===== config.mk =====
export PLATFORM = ihp-sg13g2
export DESIGN_NAME = stream_framer
export DESIGN_NICKNAME = d
export VERILOG_FILES = /design/src/rtl/stream_framer.sv
export SDC_FILE = /design/constraint.sdc
export NUM_CORES = 1
export LEC_CHECK = 0
export BUFFER_PORTS_ARGS = -buffer_cell sg13g2_buf_2
export CAP_MARGIN = 20
export CORE_ASPECT_RATIO = 0.7
export CORE_MARGIN = 30
export CORE_UTILIZATION = 33
export DETAILED_ROUTE_END_ITERATION = 7
export SLEW_MARGIN = 25
export SYNTH_ARGS = -nofsm -noshare
export SYNTH_HDL_FRONTEND = slang
export SYNTH_SLANG_ARGS = --single-unit

===== constraint.sdc =====
create_clock -name clk -period 1.55 [get_ports clk]
set_input_delay 0.31 -clock clk [delete_from_list [all_inputs] [get_ports clk]]
set_output_delay 0.31 -clock clk [all_outputs]
set_load 0.02 [all_outputs]

===== src/rtl/stream_framer.sv =====
`default_nettype none
// ============================================================================
// Module      : stream_framer
// Description : Source-side framer for the CNN streaming interface. Takes a
//               raw beat stream, counts beats per pixel, pixels per line and
//               lines per frame, and emits the beat one cycle later tagged
//               with sop/eop/sof/eof. Synchronises on frame_start_i and
//               pulses trunc_o when a frame is aborted before its eof.
// Revision    : 1.0 - initial release
//
// Ports:
//   clk            in   clock
//   reset          in   asynchronous active-high reset
//   data_i         in   raw beat (DATA_WIDTH)
//   data_valid_i   in   raw beat valid
//   frame_start_i  in   next (or same-cycle) valid beat starts a frame
//   data_o         out  registered beat, holds when data_valid_o=0
//   data_valid_o   out  output beat valid
//   sop_o/eop_o    out  first / last beat of line
//   sof_o/eof_o    out  first / last beat of frame
//   trunc_o        out  one-cycle pulse, frame aborted before eof
//   busy_o         out  framer not in IDLE
//   err_clr_i      in   synchronous error counter clear (optional)
//   err_cnt_o      out  saturating error count [15:0] (optional)
//
// Optional feature macro: STREAM_FRAMER_ERR_CNT_EN adds err_clr_i/err_cnt_o.
// Markers are forced low whenever data_valid_o is low.
// ============================================================================
module stream_framer #(
    parameter int DATA_WIDTH  = 8,
    parameter int CHANNEL_NUM = 3,
    parameter int STRING_LEN  = 224,
    parameter int STRING_NUM  = 224,
    parameter bit FREE_RUN    = 1'b0
) (
    input  logic                  clk,
    input  logic                  reset,
    input  logic [DATA_WIDTH-1:0] data_i,
    input  logic                  data_valid_i,
    input  logic                  frame_start_i,
    output logic [DATA_WIDTH-1:0] data_o,
    output logic                  data_valid_o,
    output logic                  sop_o,
    output logic                  eop_o,
    output logic                  sof_o,
    output logic                  eof_o,
    output logic                  trunc_o,
    output logic                  busy_o
`ifdef STREAM_FRAMER_ERR_CNT_EN
    ,
    input  logic                  err_clr_i,
    output logic [15:0]           err_cnt_o
`endif
);

    localparam int c_BEAT_W = (CHANNEL_NUM > 1) ? $clog2(CHANNEL_NUM) : 1;
    localparam int c_PIX_W  = (STRING_LEN  > 1) ? $clog2(STRING_LEN)  : 1;
    localparam int c_LINE_W = (STRING_NUM  > 1) ? $clog2(STRING_NUM)  : 1;

    localparam logic [c_BEAT_W-1:0] c_BEAT_LAST = c_BEAT_W'(CHANNEL_NUM - 1);
    localparam logic [c_PIX_W-1:0]  c_PIX_LAST  = c_PIX_W'(STRING_LEN - 1);
    localparam logic [c_LINE_W-1:0] c_LINE_LAST = c_LINE_W'(STRING_NUM - 1);

    typedef enum logic [1:0] {
        ST_IDLE   = 2'd0,
        ST_ARMED  = 2'd1,
        ST_ACTIVE = 2'd2
    } state_t;

    state_t                r_state;
    logic [c_BEAT_W-1:0]   r_beat_cnt;
    logic [c_PIX_W-1:0]    r_pix_cnt;
    logic [c_LINE_W-1:0]   r_line_cnt;

    logic                  w_cur_last;
    logic                  w_eof_restart;
    logic                  w_trunc;
    logic                  w_use_zero;
    logic                  w_fwd;
    logic                  w_drop;
    logic [c_BEAT_W-1:0]   w_beat;
    logic [c_PIX_W-1:0]    w_pix;
    logic [c_LINE_W-1:0]   w_line;
    logic                  w_sop;
    logic                  w_eop;
    logic                  w_sof;
    logic                  w_eof;

    always_comb begin
        w_cur_last    = (r_beat_cnt == c_BEAT_LAST) && (r_pix_cnt == c_PIX_LAST) &&
                        (r_line_cnt == c_LINE_LAST);
        // A frame start that coincides with the eof beat just re-arms; any
        // other frame start while active aborts the current frame.
        w_eof_restart = (r_state == ST_ACTIVE) && frame_start_i && data_valid_i && w_cur_last;
        w_trunc       = (r_state == ST_ACTIVE) && frame_start_i && !(data_valid_i && w_cur_last);
        // Outside ACTIVE, or on an abort, the beat is placed at frame position 0.
        w_use_zero    = (r_state != ST_ACTIVE) || w_trunc;
        w_fwd         = data_valid_i && ((r_state != ST_IDLE) || frame_start_i);
        w_drop        = data_valid_i && (r_state == ST_IDLE) && !frame_start_i;
        w_beat        = w_use_zero ? '0 : r_beat_cnt;
        w_pix         = w_use_zero ? '0 : r_pix_cnt;
        w_line        = w_use_zero ? '0 : r_line_cnt;
        w_sop         = (w_beat == '0) && (w_pix == '0);
        w_eop         = (w_beat == c_BEAT_LAST) && (w_pix == c_PIX_LAST);
        w_sof         = w_sop && (w_line == '0);
        w_eof         = w_eop && (w_line == c_LINE_LAST);
    end

    always_ff @(posedge clk or posedge reset) begin
        if (reset) begin
            r_state      <= ST_IDLE;
            r_beat_cnt   <= '0;
            r_pix_cnt    <= '0;
            r_line_cnt   <= '0;
            data_o       <= '0;
            data_valid_o <= 1'b0;
            sop_o        <= 1'b0;
            eop_o        <= 1'b0;
            sof_o        <= 1'b0;
            eof_o        <= 1'b0;
            trunc_o      <= 1'b0;
        end else begin
            data_valid_o <= w_fwd;
            sop_o        <= w_fwd && w_sop;
            eop_o        <= w_fwd && w_eop;
            sof_o        <= w_fwd && w_sof;
            eof_o        <= w_fwd && w_eof;
            trunc_o      <= w_trunc;
            if (w_fwd) begin
                data_o <= data_i;
            end

            if (w_fwd) begin
                if (w_eof) begin
                    r_beat_cnt <= '0;
                    r_pix_cnt  <= '0;
                    r_line_cnt <= '0;
                    r_state    <= (FREE_RUN || w_eof_restart) ? ST_ARMED : ST_IDLE;
                end else begin
                    r_state <= ST_ACTIVE;
                    if (w_beat == c_BEAT_LAST) begin
                        r_beat_cnt <= '0;
                        if (w_pix == c_PIX_LAST) begin
                            r_pix_cnt  <= '0;
                            r_line_cnt <= w_line + 1'b1;
                        end else begin
                            r_pix_cnt  <= w_pix + 1'b1;
                            r_line_cnt <= w_line;
                        end
                    end else begin
                        r_beat_cnt <= w_beat + 1'b1;
                        r_pix_cnt  <= w_pix;
                        r_line_cnt <= w_line;
                    end
                end
            end else if (w_trunc) begin
                r_beat_cnt <= '0;
                r_pix_cnt  <= '0;
                r_line_cnt <= '0;
                r_state    <= ST_ARMED;
            end else if ((r_state == ST_IDLE) && frame_start_i) begin
                r_state <= ST_ARMED;
            end
        end
    end

    assign busy_o = (r_state != ST_IDLE);

`ifdef STREAM_FRAMER_ERR_CNT_EN
    logic [15:0] r_err_cnt;

    // Drops only happen in IDLE and aborts only in ACTIVE, so at most one
    // increment per cycle.
    always_ff @(posedge clk or posedge reset) begin
        if (reset) begin
            r_err_cnt <= '0;
        end else if (err_clr_i) begin
            r_err_cnt <= '0;
        end else if ((w_drop || w_trunc) && (r_err_cnt != 16'hFFFF)) begin
            r_err_cnt <= r_err_cnt + 16'd1;
        end
    end

    assign err_cnt_o = r_err_cnt;
`else
    logic w_unused;
    assign w_unused = w_drop;
`endif

endmodule
`default_nettype wire


# Word level (Yosys, flattened, before mapping)
# Cells that the tools add are included.
[word_totals]
regBits = 34
input_bits = 12
output_inout_bits = 15
word_cells = 70
[op_classes]
addsub = 3
n_eq_ne = 8
muxes = 21
reduce_logical = 27
[ops]
columns = ["operator", "n"]
rows = [
  ["$mux 8", 11],
  ["$eq 8x8->1 const B", 4],
  ["$mux 2", 9],
  ["$logic_and 1x1->1", 17],
  ["$add 8x1->8 const B", 2],
  ["$logic_not 8->1", 2],
  ["$eq 2x2->1 const B", 3],
  ["$logic_not 2->1", 2],
  ["$reduce_bool 2->1", 2],
  ["$reduce_bool 3->1", 1],
  ["$add 2x1->2 const B", 1],
  ["$logic_or 1x1->1", 2],
  ["$ne 2x2->1 const B", 1],
  ["$logic_not 1->1", 1],
  ["$mux 1", 1],
]

# Logic depth before layout (Yosys ltp)
# Gate-level depths: netlist of the first run.
[depth]
ltp_word = 13
mapped_depth = 9
depth_no_buf = 6

# Worst setup path after synthesis of the first run
# OpenSTA, ideal clock, no wires.
[synth_path]
kind = "input to register"
startpoint = "input port data_valid_i"
endpoint = "register r_pix_cnt[4]"
setup_ps = 117
arrival_ps = 1213
required_time_ps = 1433
path_slack_ps = 220
cell_stages = 8
path_buffers = 2
cell_sequence = "nor2b_2 > and4_1 > nand4_1 > buf_4 > a21o_2 > buf_8 > o21ai_1 > a21o_1"
[synth_between]
elab_chain_cells = 10
elab_cells_between_ends = 19
classes_between = "add/sub: 1; eq/ne: 3; mux: 7; reduce/logical: 8"
[synth_rtl]
columns = ["item", "line", "source"]
rows = [
  ["from (decl)", "39", "input logic data_valid_i,"],
  ["$logic_and 1x1->1", "95", "w_trunc = (r_state == ST_ACTIVE) && frame_start_i && !(data_valid_i && w_cur_last);"],
  ["$logic_not 1->1", "95", ""],
  ["$logic_and 1x1->1", "95", ""],
  ["$logic_or 1x1->1", "97", "w_use_zero = (r_state != ST_ACTIVE) || w_trunc;"],
  ["$mux 8 or $mux 2 (tied branches)", "101, 100", ""],
  ["$add 8x1->8 (tied with other cells)", "147", "r_pix_cnt <= w_pix + 1'b1;"],
  ["$mux 8 or $logic_and 1x1->1 (tied branches)", "143, 104", ""],
  ["$mux 8 or $logic_and 1x1->1 (tied branches)", "141, 106", ""],
  ["$mux 8", "134", "if (w_eof) begin"],
  ["$mux 8", "133", "if (w_fwd) begin"],
  ["to (signal assigned)", "147", ""],
  ["to (signal assigned)", "152", "r_pix_cnt <= w_pix;"],
  ["to (decl)", "72", "logic [c_PIX_W-1:0] r_pix_cnt;"],
]
# Several ways; a longest one is shown, not always the timed one.
# A chain may end at the register's enable or synchronous reset.

# Worst setup path after layout of the first run
[layout_path]
startpoint = "register r_line_cnt[2]"
endpoint = "register r_pix_cnt[3]"
[layout_between]
elab_chain_cells = 12
elab_cells_between_ends = 20
classes_between = "add/sub: 1; eq/ne: 4; mux: 7; reduce/logical: 8"
[layout_rtl]
columns = ["item", "line", "source"]
rows = [
  ["from (decl)", "73", "logic [c_LINE_W-1:0] r_line_cnt;"],
  ["from (signal assigned)", "145", "r_line_cnt <= w_line + 1'b1;"],
  ["from (signal assigned)", "148", "r_line_cnt <= w_line;"],
  ["from (signal assigned)", "153", "r_line_cnt <= w_line;"],
  ["$eq 8x8->1", "91", "(r_line_cnt == c_LINE_LAST);"],
  ["$logic_and 1x1->1", "90", "w_cur_last = (r_beat_cnt == c_BEAT_LAST) && (r_pix_cnt == c_PIX_LAST) &&"],
  ["$logic_and 1x1->1", "95", ""],
  ["$logic_not 1->1", "95", ""],
  ["$logic_and 1x1->1", "95", ""],
  ["$logic_or 1x1->1", "97", ""],
  ["$mux 8 or $mux 2 (tied branches)", "101, 100", ""],
  ["$add 8x1->8 (tied with other cells)", "147", ""],
  ["$mux 8 or $logic_and 1x1->1 (tied branches)", "143, 104", ""],
  ["$mux 8 or $logic_and 1x1->1 (tied branches)", "141, 106", ""],
  ["$mux 8", "134", ""],
  ["$mux 8", "133", ""],
]
# Several ways; a longest one is shown, not always the timed one.

==> results of run 1 <==
-- layout make-up --
class                           instances  area [µm²]  area share
Clock buffer                            9         131      0.0340
Clock inverter                          6        32.7     0.00850
Inverter                               13        70.8      0.0184
Multi-Input combinational cell        145        1520       0.396
Sequential cell                        34        1670       0.434
Timing Repair Buffer                   49         421       0.110
-- where the power goes --
part           internal, mW  switching, mW  total (mW)
Clock                 0.224          0.226       0.451
Combinational        0.0973          0.127       0.224
Sequential             1.25         0.0288        1.28
-- synth_stat cells (2+ instances only) --
cell,n,area (µm²)
a21oi_1,10,90.7
o21ai_1,17,154
nand2b_1,2,18.1
dfrbpq_1,34,1670
nand2_1,8,58.1
mux2_1,10,181
inv_1,13,70.8
a22oi_1,6,65.1
nor3_1,5,45.4
buf_4,2,29.0
nor2b_2,3,38.1
nand4_1,11,120
nor2_1,16,116
buf_2,2,18.1
a21oi_2,2,29.0
and4_1,3,43.5
nor2b_1,3,27.2
and3_1,2,25.4
a21o_1,9,114
nor4_1,6,65.3
or4_1,3,43.5
and2_1,8,72.6
nand3_1,13,118
buf_8,2,47.2
or2_1,2,18.1
-- path summary, 6_finish.rpt --
kind	end	cells after the start
min reg2reg	data_o[5]$_DFFE_PP0P_	1
min in group asynchronous	r_pix_cnt[5]$_DFFE_PP0P_	2
min	r_state[0]$_DFFE_PP0P_	2
max	r_pix_cnt[3]$_DFFE_PP0P_	7
max in group asynchronous	r_pix_cnt[1]$_DFFE_PP0P_	4
max reg2reg	r_pix_cnt[3]$_DFFE_PP0P_	7
-- cell families after synthesis --
kind of cell    share of synthesized area
simple gates                        0.259
compound gates                      0.139
flops                               0.496
buf+inv                            0.0513
mux                                0.0540
-- sequential cells by signal, indices dropped and copies added (netlist names) --
register	cells
r_pix_cnt	8
eop_o	1
data_o	8
r_beat_cnt	2
data_valid_o	1
sof_o	1
r_line_cnt	8
r_state	2
trunc_o	1
sop_o	1
eof_o	1
-- metrics by stage --
stage                     hold WS [ns]  setup slack (ns)   util  cell area, µm²  cells
after floorplan                  0.295             0.220      -            3360    199
after global placement           0.308            0.0949  0.369            3680    241
after detailed placement         0.309            0.0626  0.369            3680    241
after CTS                        0.229             0.129  0.385            3840    256
after global routing             0.224            0.0178  0.385            3840    256
final                            0.238             0.122  0.385            3840    256
-- routing by layer --
layer,GRT usage,vias up
Metal1,-,858
Metal2,0.0753,747
Metal3,0.0670,14
Metal4,0,0
Metal5,0,-
==> run summary, run 1 <==
Accumulated negative setup slack -> 0 ns
Status -> complete, no violations
Distinct cells, synth -> 32
Cts repair resizes -> 0
Core Area -> 9980 µm²
DR vias/cell -> 6.32
Synthesized instance count -> 199
Cell Chain, Critical Path -> and4_1, nand4_1, nor3_1, o21ai_1, buf_1, o21ai_1, a21o_1
MaxCap Viol Count -> 0
CP most frequent cell -> o21ai_1
# clock sinks -> 34
Crit end category -> flip-flop
Hold Vio Cnt, Final -> 0
Total Power -> 1.96 mW
Ys Warns -> 1
Worst Path Max Fanout -> 4
Worst Clk Skew -> 0.00660 ns
Mean Syn Cell Area -> 16.9 µm²
1st-pass router iterations -> 4
Leading cell type in the layout, fill and taps excluded -> dfrbpq_1
Crit path launch type -> flip-flop
Die area -> 26100 µm²
Wirelength per Cell -> 26.3 µm
Port bufs -> 26
Clock root buffer -> buf_4
Vias in the first global route -> 1734
Worst-Skew Late Latency -> 0.23 ns
Synthesized Nets -> 211
Max Clk Rate -> 700 MHz
LEAKAGE -> 395 nW
Largest net degree at the start of global routing -> 9
Power Density -> 510 nW/µm²
Routed Metal2 length -> 3200 µm
Worst IR Drop VDD -> 5.26 mV
Mapped Area -> 3360 µm²
HP Start -> data_valid_i
Fill cells -> 657
Die span in x -> 181 µm
Initial antenna violation count -> 0
RSZ-0062 raised after global routing -> no
CTS clk-pin slew, worst paths -> 0.05 ns
CTS H-tree depth -> 3
Tap cell count -> 0
Synth Flop Type -> dfrbpq_1
Initial Util -> 0.337
Via count -> 1619
Worst Tran Pin Value -> 0.233 ns
Crit path kind -> flip-flop to flip-flop
Top delay family on crit path -> simple AND/OR/NAND/NOR gates
Ant. Diodes -> 0
Share of cells above drive strength 1 -> 0.199
Max clock buf depth -> 2
Finish-stage setup viols -> 0
CTS Buf Count -> 9
Worst EP arrival -> 1.54 ns
Die Ht -> 144 µm
Critical Path Start -> r_line_cnt[2]$_DFFE_PP0P_
Antenna violation net count after detailed routing -> 0
Seq/Total Area, Yosys -> 0.496
# Post-CTS Setup Buffers -> 0
Hold Path Class -> input pin to flip-flop
Slowest-stage cell, CP -> dfrbpq_1
Layout Nets -> 264
Grt total ovfl -> 0
Cell Rows -> 22
Routability cong. -> 0.502
RR Startpoint -> r_line_cnt[2]$_DFFE_PP0P_
Cts-stage hold buffer count -> 0
DRC -> 0
Max-fanout violation count -> 0
CP Buf/Inv Count -> 1
CTS tree -> built
DR top layer -> Metal4
Seq cells post-synth -> 34
Min cycle time layout -> 1.43 ns
WP data required -> 1.66 ns
Most frequent cells in the layout -> dfrbpq_1, buf_2, inv_1
Hpwl dp -> 5180 µm
Total routed wirelength -> 6740 µm
Slew HR -> 0.907
Metal4 WL -> 64 µm
Crit share post-route -> 0.921
Global-route wire length before repair -> 10700 µm
Slew Limit Fails -> 0
Global Route Usage Sum -> 0.0354
Metal3 routed WL -> 3470 µm
Area grow syn2layout -> 14.4%
Worst R2R Setup Slack -> 0.12 ns
Num ports -> 27
Slowest stage delay, CP -> 0.24 ns
Initial DRC Count -> 50
Note: power is estimated with default switching activity, not from simulation.
==> run 2: changes to the inputs <==
Settings changed: CELL_PAD_IN_SITES_DETAIL_PLACEMENT set to 1, CELL_PAD_IN_SITES_GLOBAL_PLACEMENT set to 1, PLACE_DENSITY_LB_ADDON set to 0.1.
==> run summary, run 2 (same netlist as run 1, synthesis figures left out) <==
Power Density -> 494 nW/µm²
Crit end category -> flip-flop
Die area -> 26100 µm²
Vias in the first global route -> 1826
Hpwl dp -> 5840 µm
Worst IR Drop VDD -> 5.31 mV
Hold Vio Cnt, Final -> 0
Port bufs -> 26
CTS clk-pin slew, worst paths -> 0.04 ns
Slowest stage delay, CP -> 0.22 ns
Area grow syn2layout -> 18.0%
Initial DRC Count -> 57
Util after Layout -> 0.397
Largest net degree at the start of global routing -> 9
CTS H-tree depth -> 3
Max clock buf depth -> 2
Max-fanout violation count -> 0
CTS tree -> built
Finished Cell Area -> 3960 µm²
DRC -> 0
RSZ-0062 raised after global routing -> no
Slew HR -> 0.911
Slowest-stage cell, CP -> dfrbpq_1
Largest registers -> data_o x8, r_line_cnt x8, r_pix_cnt x8
Antenna violation net count after detailed routing -> 0
Cell Chain, Critical Path -> nand3b_1, nor2_2, nand4_1, buf_2, buf_1, nand2_1, a21oi_1, nor2b_1
CTS Buf Count -> 9
# clock sinks -> 34
Crit path launch type -> flip-flop
Total routed wirelength -> 7420 µm
Hold Path Class -> input pin to flip-flop
Finish-stage setup viols -> 0
Slew Limit Fails -> 0
LEAKAGE -> 368 nW
Cell Rows -> 22
Tap cell count -> 0
CP Buf/Inv Count -> 2
Routability cong. -> 0.478
Crit path kind -> flip-flop to flip-flop
Fill cells -> 717
Hold Crit Depth -> 2
Share of cells above drive strength 1 -> 0.213
Accumulated negative setup slack -> 0 ns
Die Ht -> 144 µm
Layout Cells excl Fill -> 268
Worst Clk Skew -> 0.00729 ns
Core Area -> 9980 µm²
Crit share post-route -> 0.943
Most frequent cells in the layout -> dfrbpq_1, buf_2, buf_1
Ant. Diodes -> 0
Die span in x -> 181 µm
Worst EP arrival -> 1.58 ns
MaxCap Viol Count -> 0
Initial antenna violation count -> 0
WP data required -> 1.67 ns
Initial Util -> 0.337
Min cycle time layout -> 1.46 ns
Clock root buffer -> buf_4
Layout Nets -> 276
Global Route Usage Sum -> 0.0391
Worst reg-to-reg path cell count -> 8
Wirelength per Cell -> 27.7 µm
Max Clk Rate -> 684 MHz
Worst Path Max Fanout -> 6
DR vias/cell -> 6.38
Crit. path cell count -> 8
Post-DP Area -> 3740 µm²
Status -> complete, no violations
Placed insts -> 246
Num ports -> 27
Global-route wire length before repair -> 11600 µm
Grt total ovfl -> 0
Worst-Skew Late Latency -> 0.23 ns
Total Power -> 1.96 mW
Worst Tran Pin Value -> 0.223 ns
Via count -> 1709
1st-pass router iterations -> 4
Top delay family on crit path -> simple AND/OR/NAND/NOR gates
run 2: changes by cell type in the layout (fill, tap and decap cells not counted), sizes merged:
cell,before,now
buf,58,70
run 2: cell type report:
type                    count  area [µm²]  area share
repair buffers             61         539       0.136
clock inverters             6        32.7     0.00824
inverters                  13        70.8      0.0178
multi-input cells         145        1520       0.384
clock buffers               9         131      0.0330
flip-flops and latches     34        1670       0.421
run 2: final timing paths:
kind | start | to | slack, ns
worst max-delay path | r_beat_cnt[0]$_DFFE_PP0P_ | sof_o$_DFF_PP0_ | 0.09
worst min-delay path | data_i[3] | data_o[3]$_DFFE_PP0P_ | 0.27
worst max register to register | r_beat_cnt[0]$_DFFE_PP0P_ | sof_o$_DFF_PP0_ | 0.09
worst min register to register | data_o[2]$_DFFE_PP0P_ | data_o[2]$_DFFE_PP0P_ | 0.32
max in group asynchronous | reset | eop_o$_DFF_PP0_ | 0.81
min in group asynchronous | reset | r_beat_cnt[0]$_DFFE_PP0P_ | 0.45
run 2: report_power, final:
| part | switching (mW) | internal, mW |
|---|---|---|
| logic | 0.131 | 0.101 |
| registers | 0.0281 | 1.25 |
| clock network | 0.221 | 0.224 |
| total | 0.380 | 1.58 |
run 2: metal layers:
layer | share of wire | GRT usage | routed length (µm)
Metal5 | 0 | 0 | 0
Metal4 | 0.022 | 0 | 161
Metal3 | 0.44 | 0.0636 | 3240
Metal2 | 0.54 | 0.0963 | 4010
run 2: per-stage QoR:
step | worst slack [ns] | hold slack (ns)
finish | 0.0881 | 0.268
global route | 0.00229 | 0.240
CTS | 0.0357 | 0.252
detailed placement | -0.0244 | 0.310
global placement | 0.0905 | 0.307
floorplan | 0.220 | 0.295
run 2: worst register-to-register path, delay by kind of cell (launching register included):
family	cells	stage delay [ns]
flops	1	0.22
compound gates	1	0.16
simple gates	5	0.71
buf+inv	2	0.27
run 2: what timing repair did:
item,4_1_cts,5_1_grt
setup endpoints to repair,0,9
resized for setup,0,3
hold buffers,0,0
setup buffers,0,7
